==> src/rtl/tdm_pkg.sv <==
// Shared TDM definitions for the 4:1 serializer and 1:4 demultiplexer.
// Beat 0 carries the most-significant slice of the wide word.
package tdm_pkg;

  localparam int TDM_RATIO = 4;

  typedef logic [1:0] tdm_beat_t;

  // MSB bit position of the slice that beat k occupies in the wide word
  function automatic int tdm_slice_msb(input int k, input int width);
    return (TDM_RATIO - k) * width - 1;
  endfunction

endpackage

==> src/rtl/tdm_demux_if.sv <==
// Narrow-beat input and wide-word output handshakes of the TDM demultiplexer.
// The slave modport is the demux view; master is the upstream/downstream side.
interface tdm_demux_if #(
    parameter int WIDTH_IN  = 4,
    parameter int WIDTH_OUT = 4 * WIDTH_IN
);
    logic [WIDTH_IN-1:0]  i_data_in;
    logic                 i_valid_in;
    logic                 i_ready_out;
    logic [WIDTH_OUT-1:0] o_data_out;
    logic                 o_valid_out;
    logic                 o_ready_in;
    logic                 o_partial_out;

    modport slave (
        input  i_data_in, i_valid_in, o_ready_in,
        output i_ready_out, o_data_out, o_valid_out, o_partial_out
    );

    modport master (
        output i_data_in, i_valid_in, o_ready_in,
        input  i_ready_out, o_data_out, o_valid_out, o_partial_out
    );
endinterface

==> src/rtl/tdm_out_buffer.sv <==
// Two-entry in-order FIFO of {partial, data}; entry0 is always the head.
// Simultaneous push and pop keep the count and preserve ordering.
module tdm_out_buffer #(
    parameter int WIDTH = 16
) (
    input  logic             clk_fast,
    input  logic             rst,
    input  logic             push,
    input  logic [WIDTH:0]   push_entry,
    input  logic             pop,
    output logic [WIDTH-1:0] head_data,
    output logic             head_partial,
    output logic             empty,
    output logic             full
);
    logic [WIDTH:0] entry0;
    logic [WIDTH:0] entry1;
    logic [1:0]     count;

    assign head_partial = entry0[WIDTH];
    assign head_data    = entry0[WIDTH-1:0];
    assign empty        = (count == 2'd0);
    assign full         = (count == 2'd2);

    // NOTE: the storage is reset too, because the head entry drives o_data_out,
    // which must read zero after reset.
    always_ff @(posedge clk_fast or posedge rst) begin
        if (rst) begin
            entry0 <= '0;
            entry1 <= '0;
            count  <= 2'd0;
        end else begin
            case ({push, pop})
                2'b10: begin
                    if (count == 2'd0) entry0 <= push_entry;
                    else               entry1 <= push_entry;
                    count <= count + 2'd1;
                end
                2'b01: begin
                    entry0 <= entry1;
                    count  <= count - 2'd1;
                end
                2'b11: begin
                    if (count == 2'd1) begin
                        entry0 <= push_entry;
                    end else begin
                        entry0 <= entry1;
                        entry1 <= push_entry;
                    end
                end
                default: ;
            endcase
        end
    end
endmodule

==> src/rtl/tdm_demux.sv <==
// 1:4 TDM demultiplexer: reassembles four narrow beats (MSB slice first) into a
// wide word, flushing stalled partial groups zero-filled after an idle timeout.
module tdm_demux
    import tdm_pkg::*;
#(
    parameter int WIDTH_IN       = 4,
    parameter int WIDTH_OUT      = TDM_RATIO * WIDTH_IN,
    parameter int TIMEOUT_CYCLES = 8
) (
    input logic        clk_fast,
    input logic        rst,
    tdm_demux_if.slave bus
);
    localparam int               IDLE_W    = (TIMEOUT_CYCLES < 1) ? 1 : $clog2(TIMEOUT_CYCLES + 1);
    localparam logic [IDLE_W-1:0] IDLE_MAX = IDLE_W'(TIMEOUT_CYCLES);
    localparam tdm_beat_t        LAST_BEAT = tdm_beat_t'(TDM_RATIO - 1);

    tdm_beat_t            cnt;
    logic [IDLE_W-1:0]    idle;
    logic [WIDTH_OUT-1:0] asm_q;
    logic                 buf_full;
    logic                 buf_empty;
    logic                 accept;
    logic                 group_done;
    logic                 flush_pending;
    logic                 push;
    logic [WIDTH_OUT:0]   push_entry;

    // Ready depends only on registered state, never on o_ready_in.
    assign flush_pending   = (TIMEOUT_CYCLES != 0) && (cnt != '0) && (idle == IDLE_MAX);
    assign bus.i_ready_out = ~rst & ~flush_pending & ~(buf_full & (cnt == LAST_BEAT));
    assign accept          = bus.i_valid_in & bus.i_ready_out;
    assign group_done      = accept & (cnt == LAST_BEAT);
    assign push            = group_done | (flush_pending & ~buf_full);
    assign push_entry      = group_done ? {1'b0, asm_q[WIDTH_OUT-1:WIDTH_IN], bus.i_data_in}
                                        : {1'b1, asm_q};

    // NOTE: all state uses non-blocking assignments so every register samples
    // the pre-edge values of its neighbours.
    always_ff @(posedge clk_fast or posedge rst) begin
        if (rst) begin
            cnt   <= '0;
            idle  <= '0;
            asm_q <= '0;
        end else if (push) begin
            cnt   <= '0;
            idle  <= '0;
            asm_q <= '0;
        end else if (accept) begin
            cnt  <= cnt + 1'b1;
            idle <= '0;
            for (int k = 0; k < TDM_RATIO - 1; k++) begin
                if (cnt == tdm_beat_t'(k))
                    asm_q[tdm_slice_msb(k, WIDTH_IN) -: WIDTH_IN] <= bus.i_data_in;
            end
        end else if (cnt == '0) begin
            idle <= '0;
        end else if (idle != IDLE_MAX) begin
            idle <= idle + 1'b1;
        end
    end

    tdm_out_buffer #(.WIDTH(WIDTH_OUT)) u_out_buffer (
        .clk_fast     (clk_fast),
        .rst          (rst),
        .push         (push),
        .push_entry   (push_entry),
        .pop          (bus.o_valid_out & bus.o_ready_in),
        .head_data    (bus.o_data_out),
        .head_partial (bus.o_partial_out),
        .empty        (buf_empty),
        .full         (buf_full)
    );

    assign bus.o_valid_out = ~buf_empty;
endmodule

==> src/flat_wrapper.sv <==
// flat-port wrapper written by rule: the top's interface ports become plain ports
module tdm_demux_flat import tdm_pkg::*;
#(
    parameter int WIDTH_IN       = 4,
    parameter int WIDTH_OUT      = TDM_RATIO * WIDTH_IN,
    parameter int TIMEOUT_CYCLES = 8
)
  (clk_fast, rst, bus_i_data_in, bus_i_valid_in, bus_o_ready_in, bus_i_ready_out, bus_o_data_out, bus_o_valid_out, bus_o_partial_out);
  tdm_demux_if #(.WIDTH_IN(WIDTH_IN), .WIDTH_OUT(WIDTH_OUT)) bus_i ();
  input logic clk_fast;
  input logic rst;
  input wire logic [$bits(bus_i.i_data_in)-1:0] bus_i_data_in;
  input wire logic [$bits(bus_i.i_valid_in)-1:0] bus_i_valid_in;
  input wire logic [$bits(bus_i.o_ready_in)-1:0] bus_o_ready_in;
  output wire logic [$bits(bus_i.i_ready_out)-1:0] bus_i_ready_out;
  output wire logic [$bits(bus_i.o_data_out)-1:0] bus_o_data_out;
  output wire logic [$bits(bus_i.o_valid_out)-1:0] bus_o_valid_out;
  output wire logic [$bits(bus_i.o_partial_out)-1:0] bus_o_partial_out;
  assign bus_i.i_data_in = bus_i_data_in;
  assign bus_i.i_valid_in = bus_i_valid_in;
  assign bus_i.o_ready_in = bus_o_ready_in;
  assign bus_i_ready_out = bus_i.i_ready_out;
  assign bus_o_data_out = bus_i.o_data_out;
  assign bus_o_valid_out = bus_i.o_valid_out;
  assign bus_o_partial_out = bus_i.o_partial_out;
  tdm_demux #(.WIDTH_IN(WIDTH_IN), .WIDTH_OUT(WIDTH_OUT), .TIMEOUT_CYCLES(TIMEOUT_CYCLES)) u_core (.clk_fast(clk_fast), .rst(rst), .bus(bus_i));
endmodule
==> config.mk <==
export PLATFORM = ihp-sg13g2
export DESIGN_NAME = tdm_demux_flat
export DESIGN_NICKNAME = d
export VERILOG_FILES = /design/src/rtl/tdm_pkg.sv /design/src/rtl/tdm_demux_if.sv /design/src/rtl/tdm_out_buffer.sv /design/src/rtl/tdm_demux.sv /design/src/flat_wrapper.sv
export SDC_FILE = /design/constraint.sdc
export NUM_CORES = 1
export LEC_CHECK = 0
export BUFFER_PORTS_ARGS = -buffer_cell sg13g2_buf_1
export CAP_MARGIN = 40
export CORE_UTILIZATION = 45
export CTS_CLUSTER_SIZE = 7
export DETAILED_ROUTE_END_ITERATION = 7
export PLACE_DENSITY = 0.61
export SLEW_MARGIN = 0
export SYNTH_ARGS = -nofsm -noshare
export SYNTH_HDL_FRONTEND = slang
export SYNTH_SLANG_ARGS = --single-unit
export TNS_END_PERCENT = 30
==> constraint.sdc <==
create_clock -name clk_fast -period 2.2 [get_ports clk_fast]
set_input_delay 0 -clock clk_fast [delete_from_list [all_inputs] [get_ports clk_fast]]
set_output_delay 0 -clock clk_fast [all_outputs]
set_load 0.02 [all_outputs]
# == Word-level counts from Yosys, hierarchy flattened ==
# Index checks and enable logic that the tools add are counted.
# Widths: inputs -> output; s select.
# totals
register_bits,54
inputBits,8
out_inout_bits,19
word_cells,74
# op_classes
n_addsub,4
eq_ne,13
n_mux,19
n_bitwise,13
reduce_logical,17
# op_table
operator,count
$mux 17,5
$pmux 17 s3,1
$pmux 17 s2,1
$mux 4,7
$mux 12,2
$reduce_bool 2->1,7
$eq 2x2->1 const B,5
$reduce_and 2->1,4
$and 1x1->1,7
$eq 2x1->1 const B,3
$not 1->1,5
$add 2x1->2 const B,2
$add 4x1->4 const B,1
$eq 4x4->1 const B,1
$logic_not 2->1,2
$mux 2,2
$ne 2x2->1 const B,2
$ne 4x4->1 const B,1
$pmux 2 s2,1
$reduce_bool 4->1,1
$reduce_and 3->1,1
$reduce_bool 3->1,1
$ne 2x1->1 const B,1
$sub 2x1->2 const B,1
other kinds (2),2

# == Logic depth before layout (Yosys ltp) ==
# Gate-level depths: netlist (run 1).
# depth
word_depth,11
depth_mapped,8
mapped_depth_nobuf,5

# == Cells and area by module ==
# Synthesis (run 1) repeated with hierarchy kept, for this count alone.
# hier_totals
hier_cells,218
hier_area_um2,4733.5
# by_module_without_submodules
module,n_inst,cells_each,area_each_um2
tdm_out_buffer,1,106,2915.7
tdm_demux,1,112,1817.8

# == Least setup slack after synthesis (run 1) ==
# No wires, ideal clock.
# synth_timing
path_kind,register to register
from,register u_core.idle[0]
to,register u_core.u_out_buffer.entry0[13]
setup_ps,138
t_arrival_ps,1048
t_required_ps,2062
slack_ps,1014
stages_incl_launch_ff,9
path_buffers,3
path_cell_list,dfrbpq_1 or2_1 buf_4 or3_2 nand2_2 o21ai_1 buf_4 buf_16 a221oi_1
# synth_via
elab_chain_cells,11
word_cells_on_any_way,16
# synth_rtl
element,line_no,source
start: declaration,tdm_demux.sv:19,logic [IDLE_W-1:0] idle;
start signal: assignment,tdm_demux.sv:59,idle <= idle + 1'b1;
$eq 4x4->1 (*),tdm_demux.sv:30,assign flush_pending = (TIMEOUT_CYCLES != 0) && (cnt != '0) && (idle == IDLE_MAX);
$logic_and 1x1->1 (*),tdm_demux.sv:30,
$not 1->1,tdm_demux.sv:31,assign bus.i_ready_out = ~rst & ~flush_pending & ~(buf_full & (cnt == LAST_BEAT));
$and 1x1->1 (2 in series),tdm_demux.sv:31,
$and 1x1->1,tdm_demux.sv:32,assign accept = bus.i_valid_in & bus.i_ready_out;
$and 1x1->1,tdm_demux.sv:33,assign group_done = accept & (cnt == LAST_BEAT);
$or 1x1->1 (*),tdm_demux.sv:34,assign push = group_done | (flush_pending & ~buf_full);
$eq 2x2->1 or $eq 2x1->1 (tied branches),tdm_out_buffer.sv:33,"case ({push, pop})"
$ne 2x1->1 (no source line) or $reduce_bool 3->1 (tied branches),-,
$reduce_and 2->1 (no source line),-,
end signal: assignment,tdm_out_buffer.sv:35,if (count == 2'd0) entry0 <= push_entry;
end signal: assignment,tdm_out_buffer.sv:40,entry0 <= entry1;
end signal: assignment,tdm_out_buffer.sv:45,entry0 <= push_entry;
end: declaration,tdm_out_buffer.sv:16,logic [WIDTH:0] entry0;
# Every way passes the cells marked *; elsewhere a longest branch is shown, timed or not.
# A chain may end at the register's enable or synchronous reset.

# == Worst setup path after layout (run 1) ==
# layout_timing
from,register u_core.idle[0]
to,register u_core.u_out_buffer.entry0[8]
# The elaborated chain is that of the path after synthesis.

==> metrics.csv, run 1 <==
metric,value,unit
clk sinks,54,
average size of a mapped cell,17.5,µm²
TritonCTS clock tree,done,
"slowest stage delay, CP",0.23,ns
syn nets,277,
worst-margin pin slew,0.480,ns
CTS Buf Count,9,
Most used DFF post-synth,dfrbpq_1,
grt ovf,0,
CP Cell Sequence,or2_1 -> or3_2 -> nand2_2 -> buf_1 -> o21ai_1 -> buf_1 -> a221oi_1,
routed length per placed instance,24.6,µm
Initial Util,0.470,
global placement routability congestion,0.463,
Synth Cell Area,4700,µm²
combinational family with the most area after synthesis,simple AND/OR/NAND/NOR gates,
Compound-Gate Fraction of Synth Area,0.154,
Simple-Gate Fraction of Synth Area,0.162,
Peak Freq,0.672,GHz
final period utilization,0.677,
share of layout cells above drive strength 1,0.0502,
Ys Warns,1,
Slew HR,0.809,
Max Cap Viol,0,
outcome,"complete, no violations",
"FF+latch count, synth",54,
row count,26,
Vias,2017,
crit-path max FO,8,
Core ar.,10000,µm²
IO Pins,27,
CP startpoint kind,flip-flop,
crit path capture type,flip-flop,
Netlist cell types,29,
sequential area share after synthesis,0.563,
Final Hold Fails,0,
"Buf+Inv Stages, Crit Path",2,
I/O Buffers,26,
Leak,327,nW
Hold WC Path Type,in2reg,
hold depth,2,
Skew-Pair Late Insertion Delay,0.23,ns
initial antenna violation count,0,
chip height,137,µm
Slowest cell on crit path,or3_2,
ANT nets after route,0,
synthesized instance count,269,
clock root cell,buf_4,
clk slew on worst S/H paths,0.05,ns
global-route wire length before repair,12.9,mm
Die W,137,µm
DRT iter0 DRCs,146,
Final nets,327,
Required @ worst endpoint,2.28,ns
final core occ,0.510,
postcts setup bufs,0,
family with the most delay on the worst path,simple AND/OR/NAND/NOR gates,
pwr dens,593,nW/µm²
setup ws final,0.711,ns
drt drc,0,
cell taking the most area after synthesis,dfrbpq_1,
multiplexer share of the synthesized area,0.0425,
# diodes,0,
Die ar.,18800,µm²
Critical Path AT,1.57,ns
most common cell in the netlist,dfrbpq_1,
final clock skew,0.00529,ns
routed vias/inst,6.32,
Final setup viols,0,
pin count of the biggest net entering global routing,9,
Yosys top cell area share,0.563,
pins over their fanout limit,0,
"top cells by count, synth","dfrbpq_1 (54), o21ai_1 (35), nand2_1 (34)",
Area Growth Syn to Fin,8.45,%
clock buffer depth,2,
post-route setup TNS,0,ns
peak supply drop,4.16,mV
CP Depth,7,
"Slew Viols, Final",0,
WS Path Type,reg2reg,
Detailed Route WL,7.86,mm
Placement Setup Slack,0.674,ns
xor/xnor share of the synthesized area,0.0124,
# Taps,0,
H-tree depth,3,
r2r worst-path depth,7,
most repeated library cell on the critical path,buf_1,
Total GRT Usage,0.0603,
RSZ-0062 raised after global routing,false,
Pre-antenna DRT Iters,4,
post-route minimum period,1.49,ns
vias in the first global route,2119,
dpl hpwl,6.07,mm
top post-synthesis cells by area,"dfrbpq_1 (56%), o21ai_1 (6.8%), nand2_1 (5.2%)",
-- cells by family after synthesis --
group           count (synthesis)
simple gates                   90
xor+xnor                        4
flops                          54
buf+inv                        41
mux                            11
compound gates                 69
-- report_power, final --
part	internal (W)	total, W	switching [W]
clock	0.000154	0.000357	0.000203
combinational	0.000287	0.000709	0.000422
sequential	0.00183	0.00196	0.000128
-- routing by layer --
layer | track usage | routed length, µm | vias up
Metal5 | 0 | 4 | -
Metal4 | 0.00122 | 347 | 2
Metal3 | 0.0983 | 3530 | 57
Metal2 | 0.148 | 3970 | 895
Metal1 | - | - | 1063
-- flip-flops by register name (all words and copies together) (netlist names) --
| register | flops |
|---|---|
| u_core.u_out_buffer.entry0 | 17 |
| u_core.asm_q | 12 |
| u_core.cnt | 2 |
| u_core.u_out_buffer.count | 2 |
| u_core.u_out_buffer.entry1 | 17 |
| u_core.idle | 4 |
-- what timing repair did --
item / in CTS / in global routing
gates resized for setup: 0 / 0
hold buffers: 4 / 0
endpoints found under the hold margin: 12 / 0
-- area by class of cell --
| cell class | instances | area, µm² |
|---|---|---|
| Multi-Input combinational cell | 174 | 1750 |
| Inverter | 28 | 152 |
| Sequential cell | 54 | 2650 |
| Timing Repair Buffer | 52 | 414 |
| Clock inverter | 2 | 10.9 |
| Clock buffer | 9 | 131 |
| Fill cell | 588 | 4900 |
-- path summary, 6_finish.rpt --
path	from	end	slack (ns)
worst max register to register	u_core.idle[0]$_DFFE_PP0P_	u_core.u_out_buffer.entry0[8]$_DFFE_PP0P_	0.71
min in group asynchronous	rst	u_core.asm_q[11]$_DFFE_PP0P_	0.10
worst max-delay path	u_core.idle[0]$_DFFE_PP0P_	u_core.u_out_buffer.entry0[8]$_DFFE_PP0P_	0.71
worst min-delay path	bus_o_ready_in	u_core.u_out_buffer.count[1]$_DFFE_PP0P_	0.05
worst min register to register	u_core.u_out_buffer.entry1[12]$_DFFE_PP0P_	u_core.u_out_buffer.entry1[12]$_DFFE_PP0P_	0.29
max in group asynchronous	rst	u_core.u_out_buffer.entry0[16]$_DFFE_PP0P_	1.56
-- stage by stage --
step / cell area [µm²] / power (W) / hold WS, ns / cells
2_1_floorplan: 4700 / 0.00252 / 0.0603 / 269
3_3_place_gp: 4890 / 0.00268 / 0.228 / 304
3_5_place_dp: 4890 / 0.00269 / 0.228 / 304
4_1_cts: 5100 / 0.00305 / 0.0351 / 319
5_1_grt: 5100 / 0.00319 / 0.0468 / 319
6_report: 5100 / 0.00302 / 0.0528 / 319
-- cells in the final DEF, fill, tap and decap left out, drive strengths merged --
master / synthesis / routed
nor2b: 4 / 4
dlygate4sd3: 0 / 4
and3: 2 / 2
xnor2: 3 / 3
a221oi: 10 / 10
xor2: 1 / 1
and2: 8 / 8
o21ai: 35 / 35
nor3: 6 / 6
a21oi: 4 / 4
a22oi: 15 / 15
buf: 13 / 57
or2: 3 / 3
nand2b: 4 / 4
nand4: 1 / 1
a21o: 5 / 5
inv: 28 / 30
or3: 1 / 1
dfrbpq: 54 / 54
nor2: 15 / 15
mux2: 11 / 11
nand2: 36 / 36
nand3: 10 / 10
(Power assumes the default switching activity.)
==> run 2, diff against run 1 <==
- PLACE_DENSITY: 0.61 -> 0.64
- clock period: 2.2 -> 1.2 ns (I/O delays scaled with it)
==> metrics.csv, run 2 (synthesis results as in run 1) <==
metric,value,unit,change
Required @ worst endpoint,1.29,ns,-0.99 ns
crit-path max FO,7,,-1
CTS Buf Count,9,,unchanged
RSZ-0062 raised after global routing,true,,
pin count of the biggest net entering global routing,9,,unchanged
global placement routability congestion,0.471,,+1.7%
routed vias/inst,6.10,,-3.6%
"commonest non-fill, non-tap cell in the layout",dfrbpq_1,,
Final nets,350,,+7.0%
WL Metal4,194,µm,-44%
Initial Util,0.470,,unchanged
post-route minimum period,1.16,ns,-0.331 ns
routed length per placed instance,23.2,µm,-5.9%
Finished Layout Cells,342,,+7.2%
DP Area,5100,µm²,+4.3%
WS Path Type,reg2reg,,
clock buffer depth,2,,unchanged
pwr dens,1050,nW/µm²,+77%
final period utilization,0.965,,+0.288
Area Growth Syn to Fin,14.7,%,
top flop regs,"u_core.u_out_buffer.entry0 (17), u_core.u_out_buffer.entry1 (17), u_core.asm_q (12)",,
Vias,2085,,+3.4%
dpl hpwl,6.09,mm,+0.26%
I/O Buffers,26,,unchanged
row count,26,,unchanged
Detailed Route WL,7.93,mm,+0.92%
Slew HR,0.871,,+0.0625
"Buf+Inv Stages, Crit Path",1,,-1
family with the most delay on the worst path,simple AND/OR/NAND/NOR gates,,
Leak,311,nW,-5.0%
setup ws final,0.0423,ns,-0.669 ns
ANT nets after route,0,,unchanged
clk sinks,54,,unchanged
# diodes,0,,unchanged
drt drc,0,,unchanged
Metal2 WL,4.32,mm,+8.9%
most frequent cells in the layout,"dfrbpq_1 (52), buf_1 (51), o21ai_1 (35)",,
outcome,"complete, no violations",,
Slowest cell on crit path,or3_2,,
vias in the first global route,2153,,+1.6%
top sig layer,Metal4,,
Total GRT Usage,0.0601,,-0.000211
global-route wire length before repair,13.0,mm,+0.78%
CP startpoint kind,flip-flop,,
H-tree depth,3,,unchanged
chip height,137,µm,unchanged
Final setup viols,0,,unchanged
CP Cell Sequence,or2_2 -> or3_2 -> nand2_2 -> o21ai_1 -> buf_4 -> a221oi_1,,
clk slew on worst S/H paths,0.05,ns,about the same
initial antenna violation count,0,,unchanged
clock root cell,buf_4,,
Die ar.,18800,µm²,unchanged
"Slew Viols, Final",0,,unchanged
"slowest stage delay, CP",0.22,ns,about the same
crit path capture type,flip-flop,,
Post-Place Cells,321,,+5.6%
Critical Path AT,1.24,ns,-0.33 ns
hold slack,0.0178,ns,-0.0350 ns
grt ovf,0,,unchanged
Die W,137,µm,unchanged
FILL cells,585,,-0.51%
Pre-antenna DRT Iters,4,,unchanged
Skew-Pair Late Insertion Delay,0.23,ns,about the same
Max Cap Viol,0,,unchanged
Hold WC Path Type,in2reg,,
Core ar.,10000,µm²,unchanged
Final Hold Fails,0,,unchanged
IO Pins,27,,unchanged
DRT iter0 DRCs,189,,+29%
Placement Setup Slack,-0.00735,ns,-0.682 ns
peak supply drop,12.0,mV,+190%
worst-margin pin slew,0.323,ns,-0.157 ns
Final Instance Area,5390,µm²,+5.8%
share of layout cells above drive strength 1,0.114,,+0.0639
pins over their fanout limit,0,,unchanged
final clock skew,0.00530,ns,+0.00000423 ns
Peak Freq,0.864,GHz,+29%
TritonCTS clock tree,done,,
Metal3 wire length,3.41,mm,-3.5%
# Taps,0,,unchanged
## run 2: cell count changes in the layout (fill, tap and decap cells not counted), sizes merged
cell and change:
buf +23
## run 2: layer usage
metal / vias to the layer above / global-route usage
Metal5: - / 0
Metal4: 0 / 0.000245
Metal3: 39 / 0.0931
Metal2: 942 / 0.155
Metal1: 1104 / -
## run 2: final timing paths
check                                                                start                                          to  slack [ns]  cells after the start
min in group asynchronous                                              rst                   u_core.cnt[0]$_DFFE_PP0P_        0.20                      2
max in group asynchronous                                              rst   u_core.u_out_buffer.entry0[7]$_DFFE_PP0P_        0.71                      4
worst min register to register  u_core.u_out_buffer.entry1[15]$_DFFE_PP0P_  u_core.u_out_buffer.entry1[15]$_DFFE_PP0P_        0.29                      2
worst max-delay path                            u_core.idle[0]$_DFFE_PP0P_  u_core.u_out_buffer.entry0[15]$_DFFE_PP0P_        0.04                      6
worst min-delay path                                        bus_o_ready_in    u_core.u_out_buffer.count[1]$_DFFE_PP0P_        0.02                      2
worst max register to register                  u_core.idle[0]$_DFFE_PP0P_  u_core.u_out_buffer.entry0[15]$_DFFE_PP0P_        0.04                      6
## run 2: power breakdown
part           internal, W  switching (W)
clock             0.000282       0.000367
sequential         0.00335       0.000222
combinational     0.000632       0.000801
## run 2: area by class of cell
class	count	area, µm²	share of cell area
clock buffers	9	131	0.0242
flip-flops and latches	54	2650	0.491
repair buffers	75	702	0.130
inverters	28	152	0.0283
multi-input cells	174	1750	0.324
clock inverters	2	10.9	0.00202
## run 2: repair_timing
item                                    in CTS  in global routing
pin swaps                                    1                 15
hold buffers                                 4                  0
setup buffers                                0                  6
endpoints found under the hold margin       11                  0
endpoints found under the setup margin       5                 39
gates resized for setup                      1                  8
## run 2: through the flow
step / utilization / setup TNS (ns) / power (W)
2_1_floorplan: - / 0 / 0.00462
3_3_place_gp: 0.510 / 0 / 0.00496
3_5_place_dp: 0.510 / -0.00735 / 0.00498
4_1_cts: 0.532 / 0 / 0.00564
5_1_grt: 0.539 / -0.682 / 0.00597
6_report: 0.539 / 0 / 0.00566
==> run 3, diff against run 2 <==
- CORE_ASPECT_RATIO: not set -> 1.25
==> metrics.csv, run 3 (synthesis results as in run 1) <==
metric,value,unit,change
initial antenna violation count,0,,unchanged
crit path capture type,flip-flop,,
TritonCTS clock tree,done,,
Pre-antenna DRT Iters,4,,unchanged
Post-Place Cells,332,,+3.4%
# diodes,0,,unchanged
CTS Buf Count,9,,unchanged
"commonest non-fill, non-tap cell in the layout",buf_1,,
top flop regs,"u_core.u_out_buffer.entry0 (17), u_core.u_out_buffer.entry1 (17), u_core.asm_q (12)",,
dpl hpwl,6.18,mm,+1.6%
final period utilization,0.961,,-0.00348
Critical Path AT,1.25,ns,about the same
Total GRT Usage,0.0621,,+0.00204
Final nets,365,,+4.3%
RSZ-0062 raised after global routing,true,,
Final Hold Fails,0,,unchanged
Skew-Pair Late Insertion Delay,0.24,ns,about the same
"Slew Viols, Final",0,,unchanged
CP startpoint kind,flip-flop,,
Final setup viols,0,,unchanged
routed vias/inst,6.08,,-0.30%
grt ovf,0,,unchanged
Slew HR,0.900,,+0.0293
WL Metal4,255,µm,+31%
clk sinks,54,,unchanged
pwr dens,1050,nW/µm²,+0.11%
Hold WC Path Type,in2reg,,
clk slew on worst S/H paths,0.05,ns,about the same
WS Path Type,reg2reg,,
Peak Freq,0.867,GHz,+0.36%
post-route minimum period,1.15,ns,-0.00417 ns
FILL cells,567,,-3.1%
routed length per placed instance,22.8,µm,-1.8%
global-route wire length before repair,13.0,mm,+0.67%
Required @ worst endpoint,1.29,ns,about the same
global placement routability congestion,0.500,,+6.2%
Detailed Route WL,8.12,mm,+2.5%
row count,29,,+12%
Tot Pwr,0.00575,W,+1.7%
IO Pins,27,,unchanged
Metal2 WL,4.36,mm,+0.74%
Metal3 wire length,3.51,mm,+3.0%
vias in the first global route,2123,,-1.4%
H-tree depth,3,,unchanged
crit-path max FO,6,,-1
Leak,304,nW,-2.2%
I/O Buffers,26,,unchanged
Finished Layout Cells,357,,+4.4%
chip height,149,µm,+8.8%
final clock skew,0.00762,ns,+0.00232 ns
share of layout cells above drive strength 1,0.101,,-0.0132
ANT nets after route,0,,unchanged
drt drc,0,,unchanged
clock root cell,buf_4,,
Max Cap Viol,0,,unchanged
pins over their fanout limit,0,,unchanged
Initial Util,0.473,,+0.00266
outcome,"complete, no violations",,
# Taps,0,,unchanged
peak supply drop,5.90,mV,-51%
Die ar.,18900,µm²,+0.24%
Area Growth Syn to Fin,16.5,%,
DRT iter0 DRCs,89,,-53%
pin count of the biggest net entering global routing,9,,unchanged
worst-margin pin slew,0.250,ns,-0.0733 ns
Vias,2170,,+4.1%
most frequent cells in the layout,"buf_1 (71), dfrbpq_1 (54), o21ai_1 (35)",,
post-route setup TNS,0,ns,unchanged
Final Instance Area,5480,µm²,+1.6%
Core ar.,9940,µm²,-0.56%
Die W,126,µm,-7.9%
clock buffer depth,2,,unchanged
DP Area,5130,µm²,+0.60%
## run 3: cell count changes in the layout (fill, tap and decap cells not counted), sizes merged
cell         delta
buf            +16
dlygate4sd3     -1
## run 3: final timing paths
path	start	to	slack [ns]	cells after the start
max in group asynchronous	rst	u_core.u_out_buffer.entry0[6]$_DFFE_PP0P_	0.73	4
min in group asynchronous	rst	u_core.asm_q[12]$_DFFE_PP0P_	0.13	3
min reg2reg	u_core.u_out_buffer.entry1[13]$_DFFE_PP0P_	u_core.u_out_buffer.entry1[13]$_DFFE_PP0P_	0.29	2
max reg2reg	u_core.idle[0]$_DFFE_PP0P_	u_core.u_out_buffer.entry0[11]$_DFFE_PP0P_	0.05	7
min	bus_i_data_in[0]	u_core.u_out_buffer.entry1[0]$_DFFE_PP0P_	0.004	3
max	u_core.idle[0]$_DFFE_PP0P_	u_core.u_out_buffer.entry0[11]$_DFFE_PP0P_	0.05	7
## run 3: power breakdown
group	total, W	switching (W)	internal (W)
registers	0.00357	0.000217	0.00335
clock network	0.000658	0.000376	0.000282
logic	0.00153	0.000834	0.000694
total	0.00575	0.00143	0.00433
## run 3: worst max-delay path, cell delays in order (launching register included)
cell and delay (ns):
dfrbpq_1 0.19, or2_1 0.13, or3_2 0.22, nand2_2 0.06, o21ai_1 0.07, buf_4 0.11
buf_1 0.08, a221oi_1 0.15
## run 3: layout make-up
cell class	count	area [µm²]	share of cell area
Clock inverter	2	10.9	0.00199
Multi-Input combinational cell	174	1760	0.322
Sequential cell	54	2650	0.483
Clock buffer	9	131	0.0238
Inverter	28	152	0.0278
Timing Repair Buffer	90	775	0.141
## run 3: layer usage
layer / share of wire / global-route usage / vias to the layer above
Metal4: 0.031 / 0 / 0
Metal5: 0 / 0 / -
Metal2: 0.54 / 0.157 / 982
Metal1: - / - / 1143
Metal3: 0.43 / 0.0982 / 45
## run 3: stage by stage
stage	hold WS [ns]	setup slack [ns]	utilization
detailed placement	0.236	0.0226	0.516
CTS	0.000696	0.00769	0.535
floorplan	0.0603	0.0141	-
finish	0.00386	0.0464	0.551
global placement	0.224	-0.0125	0.516
global route	0.00446	-0.0368	0.551
## run 3: timing repair
action                     CTS  global route
setup buffers                0            11
hold endpoints to repair     9             0
hold buffers                 3             0
resized for setup            0            14
setup endpoints to repair    0            37
